## config.mk

```make
export PLATFORM = ihp-sg13g2
export DESIGN_NAME = imm_extend_pipe
export DESIGN_NICKNAME = d
export VERILOG_FILES = /design/src/rtl/imm_ext_pkg.sv /design/src/rtl/imm_extend_core.sv /design/src/rtl/imm_extend_pipe.sv
export SDC_FILE = /design/constraint.sdc
export NUM_CORES = 1
export LEC_CHECK = 0
export ABC_AREA = 1
export BUFFER_PORTS_ARGS = -buffer_cell sg13g2_buf_2
export CAP_MARGIN = 10
export CORE_MARGIN = 25
export CORE_UTILIZATION = 40
export CTS_BUF_LIST = sg13g2_buf_2 sg13g2_buf_4 sg13g2_buf_8
export DETAILED_ROUTE_END_ITERATION = 7
export SLEW_MARGIN = 0
export SYNTH_ARGS = -nofsm -noshare
export SYNTH_HDL_FRONTEND = slang
export SYNTH_HIERARCHICAL = 1
export SYNTH_SLANG_ARGS = --single-unit
```

## constraint.sdc

```tcl
create_clock -name clk -period 1 [get_ports clk]
set_clock_uncertainty 0.1 [all_clocks]
set_input_delay 0.1 -clock clk [delete_from_list [all_inputs] [get_ports clk]]
set_output_delay 0.1 -clock clk [all_outputs]
set_load 0.01 [all_outputs]
```

## src/rtl/imm_ext_pkg.sv

```systemverilog
// Shared types and default widths for the immediate-extension pipeline.
package imm_ext_pkg;

    localparam int unsigned IMM_W  = 16;
    localparam int unsigned WORD_W = 32;

    typedef enum logic [1:0] {
        SIGN   = 2'b00,
        ZERO   = 2'b01,
        UPPER  = 2'b10,
        BRANCH = 2'b11
    } ext_mode_t;

endpackage : imm_ext_pkg

```

## src/rtl/imm_extend_core.sv

```systemverilog
// Combinational immediate extender: sign, zero, upper-placement and branch-offset forms.
module imm_extend_core
    import imm_ext_pkg::*;
#(
    parameter int unsigned IN_W  = IMM_W,
    parameter int unsigned OUT_W = WORD_W
) (
    input  ext_mode_t          mode_i,
    input  logic [IN_W-1:0]    imm_i,
    output logic [OUT_W-1:0]   ext_c_o
);

    localparam int unsigned PAD_W = OUT_W - IN_W;

    if (OUT_W < IN_W + 2) begin : g_bad_width
        $error("imm_extend_core: OUT_W must be at least IN_W + 2");
    end

    logic [OUT_W-1:0] sext;

    // Select the extension form; sign extension is the shared base for SIGN and BRANCH.
    always_comb begin
        sext    = {{PAD_W{imm_i[IN_W-1]}}, imm_i};
        ext_c_o = sext;
        case (mode_i)
            SIGN:    ext_c_o = sext;
            ZERO:    ext_c_o = OUT_W'(imm_i);
            UPPER:   ext_c_o = {imm_i, {PAD_W{1'b0}}};
            BRANCH:  ext_c_o = {sext[OUT_W-3:0], 2'b00};
            default: ext_c_o = sext;
        endcase
    end

endmodule : imm_extend_core

```

## src/rtl/imm_extend_pipe.sv

```systemverilog
// Pipelined immediate extender with valid/ready handshakes and a one-entry skid buffer.
module imm_extend_pipe
    import imm_ext_pkg::*;
#(
    parameter int unsigned IN_W  = IMM_W,
    parameter int unsigned OUT_W = WORD_W,
    parameter int unsigned TAG_W = 5
) (
    input  logic              clk,
    input  logic              reset_n,
    input  logic              in_valid,
    output logic              in_ready,
    input  logic [IN_W-1:0]   in_imm,
    input  ext_mode_t         in_mode,
    input  logic [TAG_W-1:0]  in_tag,
    output logic              out_valid,
    input  logic              out_ready,
    output logic [OUT_W-1:0]  out_data,
    output logic [TAG_W-1:0]  out_tag
);

    if (OUT_W < IN_W + 2) begin : g_bad_width
        $error("imm_extend_pipe: OUT_W must be at least IN_W + 2");
    end

    logic [OUT_W-1:0] ext_c;

    logic             out_valid_q, out_valid_d;
    logic [OUT_W-1:0] out_data_q,  out_data_d;
    logic [TAG_W-1:0] out_tag_q,   out_tag_d;
    logic             skid_valid_q, skid_valid_d;
    logic [OUT_W-1:0] skid_data_q,  skid_data_d;
    logic [TAG_W-1:0] skid_tag_q,   skid_tag_d;

    logic accept;
    logic drain;

    imm_extend_core #(
        .IN_W  (IN_W),
        .OUT_W (OUT_W)
    ) u_core (
        .mode_i  (in_mode),
        .imm_i   (in_imm),
        .ext_c_o (ext_c)
    );

    // Ready depends only on reset and skid occupancy, never on out_ready.
    assign in_ready  = reset_n && !skid_valid_q;
    assign accept    = in_valid && in_ready;
    assign drain     = out_valid_q && out_ready;

    assign out_valid = out_valid_q;
    assign out_data  = out_data_q;
    assign out_tag   = out_tag_q;

    // Next-state for out stage and skid: skid has priority into the out stage to keep FIFO order.
    always_comb begin
        out_valid_d  = out_valid_q;
        out_data_d   = out_data_q;
        out_tag_d    = out_tag_q;
        skid_valid_d = skid_valid_q;
        skid_data_d  = skid_data_q;
        skid_tag_d   = skid_tag_q;

        if (!out_valid_q || drain) begin
            if (skid_valid_q) begin
                out_valid_d  = 1'b1;
                out_data_d   = skid_data_q;
                out_tag_d    = skid_tag_q;
                skid_valid_d = 1'b0;
                if (accept) begin
                    skid_valid_d = 1'b1;
                    skid_data_d  = ext_c;
                    skid_tag_d   = in_tag;
                end
            end else if (accept) begin
                out_valid_d = 1'b1;
                out_data_d  = ext_c;
                out_tag_d   = in_tag;
            end else begin
                out_valid_d = 1'b0;
            end
        end else if (accept) begin
            skid_valid_d = 1'b1;
            skid_data_d  = ext_c;
            skid_tag_d   = in_tag;
        end
    end

    // State registers with synchronous active-low reset; in-flight items are discarded.
    always_ff @(posedge clk) begin
        if (!reset_n) begin
            out_valid_q  <= 1'b0;
            out_data_q   <= '0;
            out_tag_q    <= '0;
            skid_valid_q <= 1'b0;
            skid_data_q  <= '0;
            skid_tag_q   <= '0;
        end else begin
            out_valid_q  <= out_valid_d;
            out_data_q   <= out_data_d;
            out_tag_q    <= out_tag_d;
            skid_valid_q <= skid_valid_d;
            skid_data_q  <= skid_data_d;
            skid_tag_q   <= skid_tag_d;
        end
    end

endmodule : imm_extend_pipe

```

==> metrics.csv, run 1 <==
metric,value,unit
hold_end,skid_tag_q[4],
ctsHtreeMaxLevel,4,
viasPerCell,4.91,
p_per_area,633,nW/µm²
std_cell_rows,37,
synth_area,7990,µm²
p_sw,0.00137,W
worst-r2r-setup-slack,-0.03,ns
endpoint_kind,register,
drt_pass1_iterations,4,
slew_violations,0,
overflow,0,
wl_metal3,6920,µm
hp-start,in_tag[4],
place_worst_setup_slack,-0.285,ns
coreArea,19700,µm²
placedCellCount,824,
hp-class,in -> reg,
die_w,191,µm
yosys_warnings,4,
min_period,1.03,ns
seq_power_share,0.588,
gp_congestion,0.492,
grtUsageTotal,0.0633,
dieArea,36600,µm²
die-height,191,µm
p_int,0.00597,W
maxCapViolCount,0,
syn_avg_cell_area,13.1,µm²
fillers,1074,
path_class,reg -> reg,
min_path_cells,5,
cts.clk_slew.worst_paths,0.03,ns
insertion_delay,0.23,ns
power_leakage,598,nW
yosysSeqAreaShare,0.466,
p_clk_frac,0.281,
place_hpwl,13100,µm
cts_tree,done,
wl_per_cell,20.2,µm
antenna_cells,0,
reg2reg_to,skid_data_q[23],
drc,0,
cts_root_buf,buf_8,
cts.path.max_buffers,2,
finalCritPeriodShare,1.03,
worstMarginPinSlew,0.207,ns
start_util,0.406,
taps,0,
ir_drop,0.0156,V
holdWs,0.0190,ns
ios,66,
power_frac_comb,0.132,
yosysUniqueCellTypes,20,
numCtsBuffers,17,
routed_wl,17300,µm
final_cell_count_no_fill,855,
rsz0062_at_grt,true,
drv_fanout,1,
setup_viol,15,
numPortBuffers,65,
wl_metal2,9690,µm
wl_metal4,622,µm
rr_startpoint,skid_valid_q,
start_kind,register,
final_area,11600,µm²
drt_iter0_drc,158,
max_clock_freq,973,MHz
antenna_left,0,
syn_to_final_growth,45.1,%
relSlewSlack,0.918,
outcome,"complete, but fails checks",
violations,"max-fanout violations, negative setup slack",
setup_slack,-0.0282,ns
netlist_instances,612,
crit_arrival,1.05,ns
required,1.02,ns
grt_pass1_vias,4292,
swShare,0.187,
drive_gt1_frac,0.377,
cts.sinks,76,
grt_max_degree,17,
place_area,9760,µm²
path_max_fanout,8,
final.setup.tns,-0.238,ns
grt_antenna_before_repair,0,
ys_ff_latch,76,
final_hold_viol_count,0,
nets,880,
grt_pass1_wl,26500,µm
reg2regPathDepth,9,
vias,4196,
-- sequential cells by signal (all words and copies together), names as in the netlist --
| name | cells |
|---|---|
| skid_valid_q | 1 |
| skid_tag_q | 5 |
| skid_data_q | 32 |
| out_valid | 1 |
| out_tag | 5 |
| out_data | 32 |
-- how the worst max path moves through the flow --
stage	slack (ns)	to	startpoint
finish	-0.03	skid_data_q[23]	skid_valid_q
CTS	-0.02	skid_data_q[3]	skid_valid_q
global placement	-0.12	out_data[8]	in_mode[1]
detailed placement	-0.28	skid_data_q[11]	reset_n
global route	-0.09	skid_data_q[23]	skid_valid_q
floorplan	-0.01	out_data[29]	in_mode[1]
-- cell usage in the layout (no fill, tap or decap) --
cell type	count
nor2b_2	1
nor2_1	133
dlygate4sd2_1	1
a21oi_1	29
nand3_1	12
buf_1	54
dfrbpq_1	74
inv_4	1
dfrbpq_2	2
dlygate4sd3_1	1
buf_2	84
a21oi_2	10
inv_1	52
buf_8	42
inv_8	1
tiehi	76
nor3_1	1
nand2_2	103
nand2_1	85
nor2_2	56
buf_16	17
o21ai_1	14
inv_2	1
buf_4	4
and2_1	1
-- Yosys cell counts --
master / n / area (µm²)
o21ai_1: 14 / 127
a21oi_2: 1 / 14.5
inv_4: 1 / 10.9
inv_8: 1 / 18.1
dfrbpq_1: 76 / 3720
buf_8: 14 / 330
nand3_1: 12 / 109
nor2_1: 188 / 1360
nor2_2: 1 / 10.9
buf_2: 11 / 99.8
buf_4: 3 / 43.5
nand2_1: 176 / 1280
tiehi: 1 / 7.26
nor2b_2: 1 / 12.7
buf_1: 11 / 79.8
a21oi_1: 38 / 345
inv_1: 49 / 267
and2_1: 1 / 9.07
nor3_1: 1 / 9.07
nand2_2: 12 / 131
-- metal layers --
layer   vias to the layer above  part of all wire  global-route usage
Metal2                     1784              0.56               0.165
Metal5                        -            0.0029                   0
Metal1                     2309                 -                   -
Metal4                        5             0.036                   0
Metal3                       98              0.40              0.0956
-- what timing repair did --
| item | in CTS | in global routing |
|---|---|---|
| setup buffers | 4 | 7 |
| resized for setup | 77 | 150 |
| hold endpoints to repair | 3 | 0 |
| pin swaps | 6 | 35 |
| hold buffers | 2 | 0 |
| setup endpoints to repair | 72 | 76 |
-- area by class of cell --
type                       instances  area, µm²  area share
clock buffer                      17        401      0.0346
clock inverter                     4       21.8     0.00188
inverter                          51        298      0.0257
multi-input combinational        445       3990       0.344
sequential                        76       3730       0.322
tie                               76        552      0.0476
timing repair buffer             186       2600       0.225
-- worst max-delay path, stage by stage, from the launching register on --
cell and delay, ns:
dfrbpq_2 0.21, inv_2 0.03, nand3_1 0.08, nor2_2 0.10
buf_2 0.10, buf_8 0.09, buf_16 0.08, nand2_2 0.05
nand2_2 0.04, nor2_2 0.03
-- through the flow --
stage	power, W	utilization
detailed placement	0.00510	0.496
global route	0.00764	0.589
finish	0.00734	0.589
global placement	0.00508	0.496
floorplan	0.00478	-
CTS	0.00726	0.546
-- cell families after synthesis --
group | count (synthesis) | synth area share
other cells | 1 | 0.000908
flops | 76 | 0.466
simple gates | 392 | 0.366
buf+inv | 90 | 0.106
compound gates | 53 | 0.0609
-- power groups by stage --
stage | combinational [W] | sequential [W] | clock (W)
after CTS | 0.000824 | 0.00431 | 0.00213
after detailed placement | 0.000750 | 0.00435 | 0
after global routing | 0.00107 | 0.00432 | 0.00225
after global placement | 0.000737 | 0.00435 | 0
after floorplan | 0.000420 | 0.00436 | 0
final | 0.000966 | 0.00431 | 0.00206
No activity file was read; power rests on OpenSTA's default activity.
==> inputs of run 2 (changes only) <==
--- a/config.mk
+++ b/config.mk
@@ -9,9 +9,10 @@
 export BUFFER_PORTS_ARGS = -buffer_cell sg13g2_buf_2
 export CAP_MARGIN = 10
 export CORE_MARGIN = 25
-export CORE_UTILIZATION = 40
+export CORE_UTILIZATION = 45
 export CTS_BUF_LIST = sg13g2_buf_2 sg13g2_buf_4 sg13g2_buf_8
 export DETAILED_ROUTE_END_ITERATION = 7
+export PLACE_DENSITY = 0.68
 export SLEW_MARGIN = 0
 export SYNTH_ARGS = -nofsm -noshare
 export SYNTH_HDL_FRONTEND = slang
==> run 2 against run 1 <==
Net effect:
- the flow still finishes with violations (max-fanout violations, negative setup slack)
- global-route usage up 0.32 points
- utilization up 10 points
- largest power group unchanged
- combinational power up 5%
- register-to-register slack worse by 0.03 ns
- critical path depth down 5
- critical path type is now reg -> out
- final cell count up 0.35%
- sequential power about the same
- first-iteration DRC count up 27%
- largest cell class unchanged
- highest routed layer unchanged
- hold slack better by 0.017 ns
==> metrics.csv, run 2 (synthesized netlist as in run 1, its figures left out) <==
metric,value,unit,change
cts.clk_slew.worst_paths,0.04,ns,about the same
cts_root_buf,buf_4,,
gp_congestion,0.511,,+3.8%
cp_num_buf_inv,3,,-1
antenna_left,0,,unchanged
critPathMaxStageDelay,0.21,ns,about the same
ir_drop,0.00634,V,-59%
hp-class,in -> reg,,
final.setup.tns,-2.40,ns,-2.16 ns
slew_violations,0,,unchanged
final_cell_count_no_fill,858,,+0.35%
worstMarginPinSlew,0.230,ns,+0.0235 ns
min_period,1.08,ns,+0.0471 ns
grt_pass1_vias,4197,,-2.2%
finalCritPeriodShare,1.08,,+0.0471
path_cells,buf_2 > buf_8 > nor2_2 > buf_2,,
std_cell_rows,34,,-8.1%
wl_per_cell,20.9,µm,+3.4%
vias,4336,,+3.3%
die_w,183,µm,-4.2%
start_util,0.469,,+0.0631
final_hold_viol_count,0,,unchanged
hold_buffers,11,,+9
drive_gt1_frac,0.385,,+0.00801
final_core_util,0.690,,+0.100
cts.path.max_buffers,2,,unchanged
insertion_delay,0.34,ns,+0.11 ns
power_leakage,433,nW,-28%
outcome,"complete, but fails checks",,
relSlewSlack,0.908,,-0.00936
grt_max_degree,17,,unchanged
layout_commonest_cell,nor2_1,,
critPathSlowestCell,dfrbpq_2,,
grtUsageTotal,0.0665,,+0.00316
drt_pass1_iterations,5,,+1
placedCellCount,809,,-1.8%
p_per_area,629,nW/µm²,-0.74%
holdWs,0.0358,ns,+0.0168 ns
reg2reg_to,skid_data_q[25],,
numCtsBuffers,17,,unchanged
required,0.80,ns,-0.22 ns
worst-r2r-setup-slack,-0.06,ns,-0.03 ns
place_hpwl,12500,µm,-4.4%
crit_family,buffers and inverters,,
cts_tree,done,,
ctsHtreeMaxLevel,4,,unchanged
routed_wl,17900,µm,+3.7%
max_clock_freq,930,MHz,-4.4%
dieArea,33600,µm²,-8.3%
final_cell_mix,"nor2_1, nand2_2, buf_2, tiehi",,
min_path_cells,7,,+2
overflow,0,,unchanged
grt_pass1_wl,25900,µm,-2.2%
violations,"max-fanout violations, negative setup slack",,
die-height,183,µm,-4.2%
coreArea,17000,µm²,-13%
path_class,reg -> out,,
path_max_fanout,6,,-2
cp-startpoint,skid_valid_q,,
viasPerCell,5.05,,+3.0%
rsz0062_at_grt,true,,
fillers,825,,-23%
syn_to_final_growth,47.0,%,
place_worst_setup_slack,-0.158,ns,+0.127 ns
cts.sinks,76,,unchanged
reg2regPathDepth,8,,-1
maxCapViolCount,0,,unchanged
nets,883,,+0.34%
setup_slack,-0.0753,ns,-0.0471 ns
hold_end,skid_data_q[28],,
crit_arrival,0.88,ns,-0.17 ns
start_kind,register,,
endpoint_kind,primary output,,
numPortBuffers,65,,unchanged
grt_antenna_before_repair,0,,unchanged
antenna_cells,0,,unchanged
hp-start,in_imm[12],,
taps,0,,unchanged
cp_common_cell,buf_2,,
drc,0,,unchanged
ios,66,,unchanged
drt_iter0_drc,201,,+27%
rr_startpoint,skid_valid_q,,
setup_viol,68,,+53
drv_fanout,1,,unchanged
## run 2: cell type report
| cell class | count | area, µm² | share of cell area |
|---|---|---|---|
| Multi-Input combinational cell | 445 | 4040 | 0.344 |
| Sequential cell | 76 | 3720 | 0.317 |
| Timing Repair Buffer | 189 | 2720 | 0.232 |
| Tie cell | 76 | 552 | 0.0470 |
| Clock buffer | 17 | 392 | 0.0334 |
| Inverter | 51 | 298 | 0.0253 |
| Clock inverter | 4 | 21.8 | 0.00185 |
## run 2: how the worst max path moves through the flow
stage,endpoint,cells past startpoint
final,in_ready,4
after floorplan,out_data[29],12
after global routing,skid_data_q[16],8
after detailed placement,out_data[0],8
after global placement,out_data[29],8
after CTS,skid_data_q[20],7
## run 2: what timing repair did
action	4_1_cts	5_1_grt
hold endpoints to repair	17	1
pin swaps	6	38
setup endpoints to repair	75	72
setup buffers	8	10
gates resized for setup	72	168
## run 2: worst min-delay path, stage by stage
cell     delay (ns)
buf_2          0.07
nand2_1        0.05
nand2_1        0.05
inv_1          0.05
nand2_2        0.06
nand2_2        0.04
nor2_2         0.02
## run 2: power by group
| group | total, W | switching, W | internal, W |
|---|---|---|---|
| registers | 0.00431 | 0.0000433 | 0.00427 |
| logic | 0.00101 | 0.000534 | 0.000480 |
| clock network | 0.00206 | 0.000840 | 0.00122 |
| total | 0.00738 | 0.00142 | 0.00597 |
## run 2: stage by stage
stage                     area, µm²  power (W)
after floorplan                8530    0.00478
after global placement         9700    0.00509
after detailed placement       9700    0.00510
after CTS                     10800    0.00724
after global routing          11700    0.00768
final                         11700    0.00738
## run 2: layer usage
metal,routed length [µm],track usage
Metal3,6920,0.0984
Metal5,13,0
Metal4,748,0.000533
Metal2,10200,0.176
==> inputs of run 3 (changes only) <==
--- a/config.mk
+++ b/config.mk
@@ -13,6 +13,7 @@
 export CTS_BUF_LIST = sg13g2_buf_2 sg13g2_buf_4 sg13g2_buf_8
 export DETAILED_ROUTE_END_ITERATION = 7
 export PLACE_DENSITY = 0.68
+export RECOVER_POWER = 25
 export SLEW_MARGIN = 0
 export SYNTH_ARGS = -nofsm -noshare
 export SYNTH_HDL_FRONTEND = slang
==> run 3 against run 2 <==
Net effect:
- the run still ends with max-fanout violations, negative setup slack unresolved
- final cell count unchanged
- clock-buffer cell count unchanged
- register-to-register slack about the same
- first-iteration DRC count up 9.5%
- sequential share of layout area about the same
- critical path type unchanged
- largest cell class unchanged
==> metrics.csv, run 3 (synthesized netlist as in run 1, its figures left out) <==
metric,value,unit,change
seq_power_share,0.584,,about the same
violations,"max-fanout violations, negative setup slack",,
place_worst_setup_slack,-0.158,ns,unchanged
relSlewSlack,0.908,,about the same
ctsHtreeMaxLevel,4,,unchanged
placedCellCount,809,,unchanged
p_clk_frac,0.279,,about the same
taps,0,,unchanged
final_area,11700,µm²,-0.12%
antenna_left,0,,unchanged
endpoint_kind,primary output,,
path_max_fanout,6,,unchanged
final_cell_count_no_fill,858,,unchanged
gp_congestion,0.511,,unchanged
grt_max_degree,17,,unchanged
drc,0,,unchanged
vias,4340,,+0.092%
ios,66,,unchanged
numCtsBuffers,17,,unchanged
crit_arrival,0.88,ns,about the same
grt_pass1_wl,25900,µm,unchanged
final_core_util,0.689,,-0.000853
drt_iter0_drc,220,,+9.5%
slew_violations,0,,unchanged
final_hold_viol_count,0,,unchanged
start_util,0.469,,unchanged
drv_fanout,1,,unchanged
final_cell_mix,"nor2_1, nand2_2, tiehi, nand2_1, dfrbpq_1",,
die_w,183,µm,unchanged
drt_pass1_iterations,5,,unchanged
grt_antenna_before_repair,0,,unchanged
routed_wl,17900,µm,about the same
syn_to_final_growth,46.8,%,
critPathMaxStageDelay,0.21,ns,about the same
coreArea,17000,µm²,unchanged
setup_slack,-0.0753,ns,-0.0000116 ns
p_per_area,629,nW/µm²,about the same
total_power,0.00738,W,about the same
finalCritPeriodShare,1.08,,about the same
drive_gt1_frac,0.375,,-0.00932
critPathSlowestCell,dfrbpq_2,,
setup_viol,68,,unchanged
maxCapViolCount,0,,unchanged
cts.clk_slew.worst_paths,0.04,ns,about the same
viasPerCell,5.06,,about the same
std_cell_rows,34,,unchanged
insertion_delay,0.34,ns,about the same
min_period,1.08,ns,+0.0000116 ns
cts.sinks,76,,unchanged
hold_buffers,11,,unchanged
overflow,0,,unchanged
p_int,0.00596,W,about the same
grt_pass1_vias,4197,,unchanged
hp-class,in -> reg,,
cp_common_cell,buf_2,,
grtUsageTotal,0.0665,,unchanged
dieArea,33600,µm²,unchanged
fillers,829,,+0.48%
place_area,9700,µm²,unchanged
worstMarginPinSlew,0.230,ns,-0.0000515 ns
numPortBuffers,65,,unchanged
max_clock_freq,930,MHz,about the same
required,0.80,ns,about the same
power_leakage,433,nW,about the same
outcome,"complete, but fails checks",,
ir_drop,0.00434,V,-32%
layout_commonest_cell,nor2_1,,
path_class,reg -> out,,
cts_tree,done,,
nets,883,,unchanged
path_cells,buf_2 > buf_8 > nor2_2 > buf_2,,
rsz0062_at_grt,true,,
antenna_cells,0,,unchanged
die-height,183,µm,unchanged
power_frac_comb,0.137,,about the same
cts.path.max_buffers,2,,unchanged
wl_per_cell,20.9,µm,about the same
cts_root_buf,buf_4,,
place_hpwl,12500,µm,unchanged
p_sw,0.00142,W,about the same
start_kind,register,,
swShare,0.192,,+0.000196
-- run 3: changes by cell type in the layout (fill, tap and decap cells not counted) --
cell   before  now
buf_1      53   61
buf_2      76   68
-- run 3: through the flow --
step / TNS (ns) / hold WS [ns]
final: -2.61 / 0.0355
after CTS: -1.22 / -0.0430
after floorplan: -0.124 / 0.149
after detailed placement: -6.60 / 0.197
after global routing: -8.77 / 0.0184
after global placement: -4.86 / 0.197
-- run 3: area by class of cell --
class | instances | area (µm²) | share of cell area
Timing Repair Buffer | 189 | 2710 | 0.231
Clock buffer | 17 | 392 | 0.0334
Tie cell | 76 | 552 | 0.0470
Multi-Input combinational cell | 445 | 4040 | 0.344
Inverter | 51 | 298 | 0.0254
Sequential cell | 76 | 3720 | 0.318
Clock inverter | 4 | 21.8 | 0.00186
-- run 3: metal layers --
| layer | up-vias | GRT usage | wire length, µm |
|---|---|---|---|
| Metal2 | 1882 | 0.176 | 10200 |
| Metal4 | 0 | 0.000533 | 759 |
| Metal1 | 2321 | - | - |
| Metal5 | - | 0 | 0 |
| Metal3 | 137 | 0.0984 | 6930 |
-- run 3: timing repair --
| action | CTS | global route |
|---|---|---|
| endpoints found under the setup margin | 75 | 72 |
| pin swaps | 6 | 38 |
| endpoints found under the hold margin | 17 | 1 |
| setup buffers | 8 | 10 |
| resized for setup | 72 | 168 |
-- run 3: path summary, 6_finish.rpt --
| path | cells past startpoint | endpoint | slack, ns | from |
|---|---|---|---|---|
| max reg2reg | 8 | skid_data_q[25] | -0.07 | skid_valid_q |
| min | 7 | skid_data_q[28] | 0.04 | in_imm[12] |
| min reg2reg | 2 | out_data[4] | 0.20 | out_data[4] |
| max | 4 | in_ready | -0.08 | skid_valid_q |
-- run 3: power groups by stage --
stage | registers, W | clock network [W] | logic [W]
2_1_floorplan | 0.00436 | 0 | 0.000420
3_3_place_gp | 0.00435 | 0 | 0.000742
3_5_place_dp | 0.00435 | 0 | 0.000751
4_1_cts | 0.00431 | 0.00210 | 0.000828
5_1_grt | 0.00432 | 0.00224 | 0.00112
6_report | 0.00431 | 0.00206 | 0.00101
-- run 3: critical path, delay by kind of cell (launching register included) --
kind	cells	cell delay [ns]
simple gates	1	0.06
flops	1	0.21
buf+inv	3	0.27
